<file path="src/rtl/rggen_apb_arbiter.sv">
// Round-robin arbiter sharing one APB slave port among REQUESTERS request/ready masters.
// Latency: 2 cycles from request to ready (IDLE, SETUP, ACCESS+pready); 3 cycles per transfer back to back.
// Backpressure: a requester holds i_req_valid until its o_req_ready pulse; pready low stretches ACCESS.
//
// Ports:
//   i_clk, i_rst_n                 clock, synchronous active-low reset
//   i_req_valid/write/address/     per-requester command, latched when the requester is granted
//   wdata/strobe
//   o_req_ready                    one-cycle completion pulse for the owner
//   o_req_rdata, o_req_error       response, valid only together with o_req_ready
//   o_psel .. o_pprot, i_pready,   APB master side towards the register block
//   i_prdata, i_pslverr
//   o_grant                        one-hot owner of the transfer in flight, 0 when idle
//
// Optional: define RGGEN_APB_ARBITER_TIMEOUT_EN to terminate an ACCESS phase with an
// error after TIMEOUT_CYCLES cycles without pready. Without it ACCESS waits forever.
module rggen_apb_arbiter #(
  parameter int REQUESTERS     = 2,
  parameter int ADDRESS_WIDTH  = 8,
  parameter int BUS_WIDTH      = 32,
  parameter int TIMEOUT_CYCLES = 16
) (
  input  logic                                       i_clk,
  input  logic                                       i_rst_n,
  input  logic [REQUESTERS-1:0]                      i_req_valid,
  input  logic [REQUESTERS-1:0]                      i_req_write,
  input  logic [REQUESTERS-1:0][ADDRESS_WIDTH-1:0]   i_req_address,
  input  logic [REQUESTERS-1:0][BUS_WIDTH-1:0]       i_req_wdata,
  input  logic [REQUESTERS-1:0][BUS_WIDTH/8-1:0]     i_req_strobe,
  output logic [REQUESTERS-1:0]                      o_req_ready,
  output logic [BUS_WIDTH-1:0]                       o_req_rdata,
  output logic                                       o_req_error,
  output logic                                       o_psel,
  output logic                                       o_penable,
  output logic                                       o_pwrite,
  output logic [ADDRESS_WIDTH-1:0]                   o_paddr,
  output logic [BUS_WIDTH-1:0]                       o_pwdata,
  output logic [BUS_WIDTH/8-1:0]                     o_pstrb,
  output logic [2:0]                                 o_pprot,
  input  logic                                       i_pready,
  input  logic [BUS_WIDTH-1:0]                       i_prdata,
  input  logic                                       i_pslverr,
  output logic [REQUESTERS-1:0]                      o_grant
);

  localparam int PTR_W = (REQUESTERS > 1) ? $clog2(REQUESTERS) : 1;
  localparam logic [PTR_W:0]   LP_N    = (PTR_W + 1)'(REQUESTERS);
  localparam logic [PTR_W-1:0] LP_LAST = PTR_W'(REQUESTERS - 1);

  typedef enum logic [1:0] {
    IDLE   = 2'd0,
    SETUP  = 2'd1,
    ACCESS = 2'd2
  } state_e;

  state_e                   r_state;
  state_e                   w_state_next;
  logic [PTR_W-1:0]         r_ptr;
  logic [PTR_W-1:0]         r_owner;
  logic [REQUESTERS-1:0]    r_grant;
  logic                     r_write;
  logic [ADDRESS_WIDTH-1:0] r_addr;
  logic [BUS_WIDTH-1:0]     r_wdata;
  logic [BUS_WIDTH/8-1:0]   r_strb;

  logic [2*REQUESTERS-1:0]  w_valid_dbl;
  logic [REQUESTERS-1:0]    w_valid_rot;
  logic [PTR_W-1:0]         w_offset;
  logic [PTR_W:0]           w_winner_sum;
  logic [PTR_W-1:0]         w_winner;
  logic [PTR_W-1:0]         w_ptr_next;
  logic                     w_any_valid;
  logic                     w_timeout;
  logic                     w_complete;
  logic                     w_ready_fire;

  // Rotate the request vector so bit 0 is the requester the pointer names;
  // the lowest set bit of the rotated vector is the distance to the winner.
  assign w_valid_dbl = {i_req_valid, i_req_valid};
  assign w_valid_rot = REQUESTERS'(w_valid_dbl >> r_ptr);
  assign w_any_valid = |i_req_valid;

  always_comb begin
    w_offset = '0;
    for (int i = REQUESTERS - 1; i >= 0; i--) begin
      if (w_valid_rot[i]) begin
        w_offset = PTR_W'(i);
      end
    end
  end

  // pointer + offset, wrapped modulo REQUESTERS (not necessarily a power of two)
  assign w_winner_sum = {1'b0, r_ptr} + {1'b0, w_offset};
  assign w_winner     = (w_winner_sum >= LP_N) ? PTR_W'(w_winner_sum - LP_N)
                                               : PTR_W'(w_winner_sum);
  assign w_ptr_next   = (r_owner == LP_LAST) ? '0 : r_owner + PTR_W'(1);

`ifdef RGGEN_APB_ARBITER_TIMEOUT_EN
  localparam int CNT_W = $clog2(TIMEOUT_CYCLES + 1);
  localparam logic [CNT_W-1:0] LP_TO_LAST = CNT_W'(TIMEOUT_CYCLES - 1);

  logic [CNT_W-1:0] r_to_cnt;

  // Counts ACCESS cycles without pready; the cycle that finds it at
  // TIMEOUT_CYCLES-1 is the last ACCESS cycle allowed.
  always_ff @(posedge i_clk) begin
    if (!i_rst_n) begin
      r_to_cnt <= '0;
    end else if (r_state == SETUP) begin
      r_to_cnt <= '0;
    end else if ((r_state == ACCESS) && !i_pready) begin
      r_to_cnt <= r_to_cnt + CNT_W'(1);
    end
  end

  assign w_timeout = (r_state == ACCESS) && !i_pready && (r_to_cnt == LP_TO_LAST);
`else
  logic w_unused_timeout;
  assign w_unused_timeout = ^TIMEOUT_CYCLES;
  assign w_timeout        = 1'b0;
`endif

  // pready wins over a timeout in the same cycle
  assign w_complete = (r_state == ACCESS) && (i_pready || w_timeout);

  always_ff @(posedge i_clk) begin
    if (!i_rst_n) begin
      r_state <= IDLE;
    end else begin
      r_state <= w_state_next;
    end
  end

  always_comb begin
    w_state_next = r_state;
    case (r_state)
      IDLE:    if (w_any_valid) w_state_next = SETUP;
      SETUP:   w_state_next = ACCESS;
      ACCESS:  if (w_complete) w_state_next = IDLE;
      default: w_state_next = IDLE;
    endcase
  end

  // Command is captured once at grant; later input changes are ignored.
  always_ff @(posedge i_clk) begin
    if (!i_rst_n) begin
      r_ptr   <= '0;
      r_owner <= '0;
      r_grant <= '0;
      r_write <= 1'b0;
      r_addr  <= '0;
      r_wdata <= '0;
      r_strb  <= '0;
    end else if ((r_state == IDLE) && w_any_valid) begin
      r_owner <= w_winner;
      r_grant <= {{(REQUESTERS-1){1'b0}}, 1'b1} << w_winner;
      r_write <= i_req_write[w_winner];
      r_addr  <= i_req_address[w_winner];
      r_wdata <= i_req_wdata[w_winner];
      r_strb  <= i_req_strobe[w_winner];
    end else if (w_complete) begin
      r_grant <= '0;
      r_ptr   <= w_ptr_next;
    end
  end

  // A transfer cut short by reset must not report completion.
  assign w_ready_fire = w_complete && i_rst_n;

  assign o_req_ready = w_ready_fire ? r_grant : '0;
  assign o_req_rdata = (w_ready_fire && i_pready) ? i_prdata : '0;
  assign o_req_error = w_ready_fire && (i_pready ? i_pslverr : 1'b1);

  assign o_psel    = (r_state != IDLE);
  assign o_penable = (r_state == ACCESS);
  assign o_pwrite  = r_write;
  assign o_paddr   = r_addr;
  assign o_pwdata  = r_wdata;
  assign o_pstrb   = r_strb;
  assign o_pprot   = 3'b000;
  assign o_grant   = r_grant;

endmodule
</file>
<file path="config.mk">
export PLATFORM = ihp-sg13g2
export DESIGN_NAME = rggen_apb_arbiter
export DESIGN_NICKNAME = d
export VERILOG_FILES = /design/src/rtl/rggen_apb_arbiter.sv
export SDC_FILE = /design/constraint.sdc
export NUM_CORES = 1
export LEC_CHECK = 0
export BUFFER_PORTS_ARGS = -buffer_cell sg13g2_buf_2
export CORE_ASPECT_RATIO = 0.7
export CORE_MARGIN = 25
export CORE_UTILIZATION = 47
export CTS_CLUSTER_DIAMETER = 200
export DETAILED_ROUTE_END_ITERATION = 6
export HOLD_SLACK_MARGIN = 0.05
export PLACE_DENSITY_LB_ADDON = 0.12
export SLEW_MARGIN = 10
export SYNTH_ARGS = -nofsm -noshare
export SYNTH_HDL_FRONTEND = slang
export SYNTH_SLANG_ARGS = --single-unit
</file>
<file path="constraint.sdc">
create_clock -name i_clk -period 2.3 [get_ports i_clk]
set_clock_uncertainty 0.1 [all_clocks]
set_input_delay 0.46 -clock i_clk [delete_from_list [all_inputs] [get_ports i_clk]]
set_output_delay 0.46 -clock i_clk [all_outputs]
set_load 0.005 [all_outputs]
</file>
==> results.ini, run 1 <==
[sta]
tns_ns = 0
rsz0062_at_grt = false
final-setup-viol-count = 0
worst_pin_slew_ns = 0.339
fin_crit_sh = 0.849
max_freq_ghz = 0.512
min_period_ns = 1.95
drv_fanout = 0
finalHoldViolations = 0
slew_viol_final = 0
slew_headroom = 0.865

[setup_path]
path_class = input pin to output port
cpPeakStageDelay_ns = 0.20
crit_path_top_delay_cell = nand3b_1
crit_family = simple AND/OR/NAND/NOR gates
crit_start = i_pready
arrival_ns = 1.39
worstPathBufferInverterCount = 4
crit_top_cell = buf_2
timing.rr.start = r_state[1]
cp_cell_sequence = buf_2, nand3b_1, nor2_2, buf_2, buf_1, and2_1, buf_2
worst-r2r-setup-slack_ns = 0.82
worstPathMaxFanout = 8
end_kind = output port
cp.required_ns = 1.74
startpoint_type = input pin

[clocking]
cts_resized = 0
postCtsSetupBuffers = 0
htree_levels = 3
cts_tree = built
cts.hold.buffers_added = 0
clk_latency_ns = 0.23
cts_buffers = 9
clk_pin_slew_ns = 0.05
cts_buffer_depth = 2
cts-root-buf = buf_4
clock_sinks = 51

[cells_and_area]
nets = 744
final_util = 0.726
area_delta_synth_final_pct = 48.1
final_cell_mix = buf_2, a21oi_1, dfrbpq_1, tiehi, nand2_1
register_area_mm2 = 0.00250
multi_input_area_mm2 = 0.00211
diodes = 0
num-fill-cells = 529
final_cell_area_mm2 = 0.00742
final_common_cell = buf_2
drive_gt1_frac = 0.365

[logic_synthesis]
seq_area_frac_synth = 0.499
syn_avg_cell_area_um2 = 15.2
yosysWarnings = 1
netlist_area_mm2 = 0.00501
syn_inst = 329
synth.ff_latch_count = 51
synth_cell_types = 19

[power]
p_leak_nw = 218
power_w = 0.00208
ir_worst_vdd_mv = 4.84
power.density_mw_per_mm2 = 281

[routing]
first_pass_iters = 4
vias = 3106
initialDrtViolationCount = 148
drc = 0
postRouteAntennaNets = 0
wire_per_inst_um = 26.8
viasPerCell = 5.02
drt_wl_total_um = 16600

[min_path]
worstHoldStart = r_owner
worstHoldPathType = flip-flop to flip-flop

[floorplanning]
core_area_mm2 = 0.0102
die_h_um = 136
die_width_um = 173
row_count = 22
tap_cells = 0
boundaryPins = 215
die_area_mm2 = 0.0236
start_util = 0.490

[placement]
placed_cell_area_mm2 = 0.00726
numPortBuffers = 211
dpl.hpwl_um = 14500
place_congestion = 0.624

[run_status]
status = complete, no violations

[global_routing]
grt_pass1_wl_um = 23600
grt_pass1_vias = 3305
antenna_found_initial = 0
grt-ovfl-total = 0
track_usage = 0.0903
grt_start_max_net_pins = 9

[job]
maxCapViolCount = 0

[worst paths after layout]
check	cells after the start	endpoint
hold reg to reg	2	r_owner
setup / recovery	7	o_req_rdata[26]
setup reg to reg	7	o_pwdata[6]
hold / removal	2	r_owner
[per-stage QoR]
stage | hold slack [ns] | setup WS [ns] | std cells
2_1_floorplan | 0.178 | 0.690 | 381
3_3_place_gp | 0.206 | 0.442 | 605
3_5_place_dp | 0.213 | 0.359 | 605
4_1_cts | 0.227 | 0.354 | 619
5_1_grt | 0.245 | 0.248 | 619
6_report | 0.227 | 0.347 | 619
[per-layer routing]
metal	track usage	routed length (um)
Metal2	0.213	8620
Metal3	0.156	7830
Metal4	0	131
Metal5	0	0
[tightest hold or removal path, cell delays in order (launching register included)]
cell and delay, ns:
dfrbpq_1 0.19, nand2_1 0.04, a21oi_1 0.06
[flip-flops by register name, indices dropped and copies added (netlist names)]
signal / cells
o_pwdata: 32
o_paddr: 8
o_pstrb: 4
o_grant: 2
r_state: 2
o_pwrite: 1
r_owner: 1
r_ptr: 1
[report_power, final]
group	internal, W	total [W]	switching, W
Sequential	0.00132	0.00136	0.0000362
Combinational	0.000179	0.000385	0.000206
Clock	0.000151	0.000341	0.000190
Total	0.00165	0.00208	0.000433
[Yosys cell counts (all sizes together)]
cell,instances,area [um2]
a21oi,96,871
dfrbpq,51,2500
nand2,48,348
o21ai,45,408
and2,35,318
buf,32,377
nor2,7,54.4
nand2b,4,36.3
nand3,3,27.2
inv,2,10.9
nor2b,2,18.1
a21o,1,12.7
nand3b,1,12.7
tiehi,1,7.26
tielo,1,7.26
[logic make-up after synthesis]
family | after synthesis | share of synthesized area
other cells | 2 | 0.00290
buf+inv | 34 | 0.0775
compound gates | 142 | 0.258
flops | 51 | 0.499
simple gates | 100 | 0.163
[final cells by class]
type,count,share of cell area
clock buffer,9,0.0176
inverter,2,0.00147
multi-input combinational,242,0.284
tie,54,0.0529
clock inverter,5,0.00367
sequential,51,0.337
timing repair buffer,256,0.303
Power figures use the tool's default switching activity.
==> run 2: changes to the inputs <==
ABC_AREA = 1   (was unset)
CORE_UTILIZATION = 48   (was 47)
clock period = 2 ns   (was 2.3 ns; I/O delays follow)
==> run 2 against run 1 <==
- non-clock buffer count rose by 6
- final cell count rose by 23%
- via count grew 16%
- die area increased by 20%
- critical path type is now flip-flop to output port
- critical endpoint is now o_req_rdata[3]
- largest cell class is now multi-input gates
==> results.ini, run 2 <==
[run_status]
status = complete, no violations

[sta]
slew_viol_final = 0  ; unchanged
finalHoldViolations = 0  ; unchanged
final-setup-viol-count = 0  ; unchanged
tns_ns = 0  ; unchanged
fin_crit_sh = 0.827
min_period_ns = 1.65
rsz0062_at_grt = false
max_freq_ghz = 0.605
worst_pin_slew_ns = 0.237  ; -0.102 ns
drv_fanout = 0  ; unchanged
slew_headroom = 0.906  ; +0.0408

[global_routing]
track_usage = 0.0859  ; -0.00441
grt-ovfl-total = 0  ; unchanged
antenna_found_initial = 0  ; unchanged
grt_pass1_wl_um = 27200  ; +15%
grt_pass1_vias = 3869  ; +17%
grt_start_max_net_pins = 9  ; unchanged

[clocking]
clk_pin_slew_ns = 0.03  ; -0.02 ns
cts-root-buf = buf_8
cts_tree = built
cts_buffer_depth = 2  ; unchanged
cts.hold.buffers_added = 0  ; unchanged
htree_levels = 3  ; unchanged
postCtsSetupBuffers = 0  ; unchanged
clk_latency_ns = 0.17  ; -0.06 ns
cts_buffers = 9  ; unchanged
cts_resized = 0  ; unchanged
clock_sinks = 51  ; unchanged

[floorplanning]
die_area_mm2 = 0.0283  ; +20%
die_width_um = 191  ; +10%
boundaryPins = 215  ; unchanged
core_area_mm2 = 0.0132  ; +30%
row_count = 25  ; +14%
die_h_um = 148  ; +8.9%
start_util = 0.502  ; +0.0119
tap_cells = 0  ; unchanged

[placement]
dp_cells = 747  ; +23%
place_congestion = 0.612  ; -1.9%
dpl.hpwl_um = 16200  ; +12%
numPortBuffers = 211  ; unchanged

[setup_path]
worstPathMaxFanout = 8  ; unchanged
arrival_ns = 1.15  ; -0.24 ns
startpoint_type = flip-flop
cp.required_ns = 1.50  ; -0.24 ns
path_class = flip-flop to output port
end_kind = output port

[logic_synthesis]
synth_flop_cell = dfrbpq_1
synth.top_cells.by_area = dfrbpq_1, nor2b_2, nand2_2
synth_area_leader_cell = dfrbpq_1
netlist_area_mm2 = 0.00665  ; +33%
yosysTopAreaCellShare = 0.376  ; -0.123
synth.ff_latch_count = 51  ; unchanged
ys_top_cells_by_count = nor2b_2, nand2_1, dfrbpq_1, inv_1
yosysMostFrequentCell = nor2b_2
synth_cell_types = 23  ; +4
syn_avg_cell_area_um2 = 14.2  ; -6.9%
syn_inst = 469  ; +43%
yosysWarnings = 1  ; unchanged
seq_area_frac_synth = 0.376  ; -0.123

[routing]
wire_per_inst_um = 24.1  ; -10%
postRouteAntennaNets = 0  ; unchanged
drc = 0  ; unchanged
drt_wl_total_um = 18300  ; +11%
first_pass_iters = 4  ; unchanged
viasPerCell = 4.74  ; -5.6%
vias = 3604  ; +16%
initialDrtViolationCount = 179  ; +21%

[cells_and_area]
stdcell_count = 761  ; +23%
area_delta_synth_final_pct = 35.1
drive_gt1_frac = 0.461  ; +0.0961
register_area_mm2 = 0.00250  ; unchanged
num-fill-cells = 723  ; +37%
diodes = 0  ; unchanged
multi_input_area_mm2 = 0.00325  ; +54%
final_cell_mix = buf_2, nor2b_2, inv_1, nand2_1
nets = 886  ; +19%
final_common_cell = buf_2
largest_register_ffs = 32  ; unchanged

[power]
power.density_mw_per_mm2 = 321  ; +14%
power_w = 0.00289  ; +38%
ir_worst_vdd_mv = 9.31  ; +92%
p_leak_nw = 321  ; +47%

[min_path]
worstHoldPathType = flip-flop to flip-flop

[job]
maxCapViolCount = 0  ; unchanged

## run 2: cell types whose count changed after synthesis, moves of 11 or more
| cell | delta |
|---|---|
| and2_1 | -35 |
| o21ai_1 | -42 |
| nand2_2 | +43 |
| nor2b_2 | +78 |
| buf_4 | +11 |
| a21oi_1 | -49 |
| inv_1 | +48 |
| nor2b_1 | +45 |
| nand3_1 | +44 |
## run 2: worst paths after layout
check	from	to	slack, ns	cells after the start
worst max-delay path	r_state[1]	o_req_rdata[3]	0.35	9
worst min-delay path	r_owner	r_ptr	0.19	1
worst min register to register	r_owner	r_ptr	0.19	1
worst max register to register	r_ptr	o_pwdata[25]	0.66	9
## run 2: cells by family (layout without fill, tap and decap cells)
logic type      after synthesis  after routing  synth area share
flops                        51             51             0.376
other cells                   2             54           0.00218
buf+inv                      89            329             0.133
compound gates               52             52            0.0726
simple gates                275            275             0.416
## run 2: cell type report
| cell class | count | area share |
|---|---|---|
| sequential | 51 | 0.278 |
| multi-input combinational | 327 | 0.362 |
| timing repair buffer | 262 | 0.256 |
| clock buffer | 9 | 0.0236 |
| clock inverter | 5 | 0.00303 |
| tie | 54 | 0.0436 |
| inverter | 53 | 0.0331 |
## run 2: worst max-delay path, cell delays in order, from the launching register on
cell,delay [ns]
dfrbpq_1,0.20
inv_1,0.05
nor2_2,0.07
nand2_2,0.08
inv_2,0.05
nand2_2,0.11
buf_1,0.12
buf_1,0.13
nor2b_1,0.08
buf_2,0.09
## run 2: per-stage QoR
step	util	setup WS (ns)	cell area [um2]	hold WS (ns)
2_1_floorplan	-	0.738	7030	0.147
5_1_grt	0.678	0.220	8980	0.207
3_3_place_gp	0.660	0.442	8740	0.178
6_report	0.678	0.346	8980	0.189
4_1_cts	0.678	0.331	8980	0.192
3_5_place_dp	0.660	0.384	8740	0.186
## run 2: power by group
| group | switching, W | internal, W |
|---|---|---|
| registers | 0.0000418 | 0.00154 |
| clock network | 0.000254 | 0.000339 |
| logic | 0.000338 | 0.000372 |
## run 2: layer usage
layer,wire length [um],up-vias,GRT usage
Metal3,8370,31,0.140
Metal2,9860,1570,0.212
Metal4,101,0,0
Metal5,0,-,0
Metal1,-,2003,-
==> run 3: changes to the inputs <==
ABC_AREA = 0   (was 1)
CORE_UTILIZATION = 39   (was 48)
clock period = 1.39 ns   (was 2 ns; I/O delays follow)
==> run 3 against run 2 <==
- sequential share of layout area is 4.6 points higher
- die area down 5.1%
- cell area down 14%
- routed wire length is 6.3% lower
- the flow now finishes with violations (setup timing)
- non-clock buffer count rose by 15
- via count is 13% lower
- sequential power is 42% higher
- sequential cell count unchanged
- critical path depth is 3 lower
==> results.ini, run 3 (same netlist as run 1, synthesis figures left out) <==
[sta]
worst_pin_slew_ns = 0.180  ; -0.0567 ns
min_period_ns = 1.42
finalHoldViolations = 0  ; unchanged
slew_headroom = 0.928  ; +0.0226
final-setup-viol-count = 23  ; +23
drv_fanout = 0  ; unchanged
slew_viol_final = 0  ; unchanged
max_freq_ghz = 0.706
post-route-worst-setup-slack_ns = -0.0256  ; -0.372 ns
rsz0062_at_grt = true
fin_crit_sh = 1.02

[cells_and_area]
final_cell_mix = buf_2, a21oi_1, tiehi
diodes = 0  ; unchanged
largest_register_ffs = 32  ; unchanged
area_delta_synth_final_pct = 54.2
drive_gt1_frac = 0.384  ; -0.0769
final_util = 0.631  ; -0.0467
num-fill-cells = 663  ; -8.3%
nets = 765  ; -14%
final_common_cell = buf_2

[routing]
drt_wl_total_um = 17200  ; -6.3%
dr_wl_metal4_um = 199  ; +97%
wire_per_inst_um = 26.8  ; +11%
first_pass_iters = 4  ; unchanged
wl_metal2_um = 8940  ; -9.3%
postRouteAntennaNets = 0  ; unchanged
drc = 0  ; unchanged
viasPerCell = 4.89  ; +3.2%
initialDrtViolationCount = 196  ; +9.5%
wl_metal3_um = 8040  ; -3.9%
vias = 3128  ; -13%

[placement]
dpl.hpwl_um = 14400  ; -11%
dp_slack_ns = 0.0386  ; -0.345 ns
numPortBuffers = 211  ; unchanged
place_congestion = 0.635  ; +3.7%

[clocking]
cts.hold.buffers_added = 0  ; unchanged
clk_pin_slew_ns = 0.05  ; +0.02 ns
clk_latency_ns = 0.23  ; +0.06 ns
cts-root-buf = buf_4
cts_buffer_depth = 2  ; unchanged
cts_tree = built
clock_sinks = 51  ; unchanged
cts_buffers = 9  ; unchanged
htree_levels = 3  ; unchanged

[global_routing]
antenna_found_initial = 0  ; unchanged
grt_pass1_vias = 3364  ; -13%
track_usage = 0.0829  ; -0.00295
grt-ovfl-total = 0  ; unchanged
grt_pass1_wl_um = 24600  ; -9.4%
grt_start_max_net_pins = 9  ; unchanged

[setup_path]
worstPathMaxFanout = 8  ; unchanged
end_kind = output port
cp.required_ns = 1.01  ; -0.49 ns
startpoint_type = flip-flop
path_class = flip-flop to output port
arrival_ns = 1.04  ; -0.11 ns

[power]
switching_share = 0.212  ; -0.00797
power_w = 0.00351  ; +21%
p_sw_w = 0.000743  ; +17%
ir_worst_vdd_mv = 16.3  ; +75%
p_comb_frac = 0.193  ; -0.053
internal-power_w = 0.00276  ; +23%
p_leak_nw = 333  ; +3.8%
power.density_mw_per_mm2 = 454  ; +41%
p_seq_frac = 0.640  ; +0.092
p_clk_frac = 0.167  ; -0.039

[run_status]
status = finished with violations
violations = setup timing

[floorplanning]
tap_cells = 0  ; unchanged
start_util = 0.409  ; -0.0927
die_width_um = 185  ; -2.7%
die_area_mm2 = 0.0269  ; -5.1%
row_count = 24  ; -4.0%
die_h_um = 145  ; -2.5%
core_area_mm2 = 0.0122  ; -7.6%
boundaryPins = 215  ; unchanged

[job]
maxCapViolCount = 0  ; unchanged

[min_path]
worstHoldPathType = input pin to flip-flop

## run 3: cell count changes in the layout (fill, tap and decap cells not counted), sizes merged
cell    delta
nor2b    -123
inv       -51
nand2     -50
a21oi     +47
nand3     -44
o21ai     +42
and2      +35
buf       +15
nor2       +4
nand2b     +3
a21o       +1
and3       -1
nand3b     +1
## run 3: through the flow
| stage | hold slack, ns | instances | area, um2 | TNS (ns) |
|---|---|---|---|---|
| final | 0.104 | 640 | 7720 | -0.182 |
| after global routing | 0.0692 | 640 | 7720 | -2.81 |
| after CTS | 0.0842 | 640 | 7690 | -0.538 |
| after detailed placement | 0.197 | 613 | 7340 | 0 |
| after global placement | 0.191 | 613 | 7340 | 0 |
| after floorplan | 0.178 | 381 | 5390 | 0 |
## run 3: what timing repair did
action,in CTS,in global routing
endpoints found under the setup margin,34,62
setup buffers,13,3
gates resized for setup,11,10
pin swaps,7,7
## run 3: area by class of cell
type                       count  area [um2]  share of cell area
clock buffer                   9         131              0.0169
clock inverter                 5        27.2             0.00352
inverter                       2        10.9             0.00141
multi-input combinational    242        2110               0.273
sequential                    51        2500               0.324
tie                           54         392              0.0507
timing repair buffer         277        2550               0.331
## run 3: per-layer routing
layer	track usage	part of all wire	vias up
Metal1	-	-	1720
Metal2	0.197	0.52	1392
Metal3	0.138	0.47	16
Metal4	0.00164	0.012	0
Metal5	0	0	-
## run 3: final timing paths
kind | endpoint | from | slack [ns] | depth (start not counted)
max | o_req_ready[1] | r_state[0] | -0.03 | 6
min | o_pwdata[8] | i_req_wdata[8] | 0.10 | 3
max reg2reg | r_ptr | r_state[0] | 0.11 | 12
min reg2reg | r_owner | r_owner | 0.21 | 2
## run 3: power groups by stage
stage,logic (W),clock network [W],registers (W)
floorplan,0.000309,0,0.00226
global placement,0.000642,0,0.00227
detailed placement,0.000653,0,0.00227
CTS,0.000669,0.000605,0.00224
global route,0.000754,0.000662,0.00225
finish,0.000677,0.000585,0.00224
## run 3: critical path, cell delays in order (launching register included)
cell      delay (ns)
dfrbpq_2        0.19
nand3b_1        0.13
nor2_2          0.11
buf_8           0.11
buf_16          0.07
and2_1          0.09
buf_2           0.09
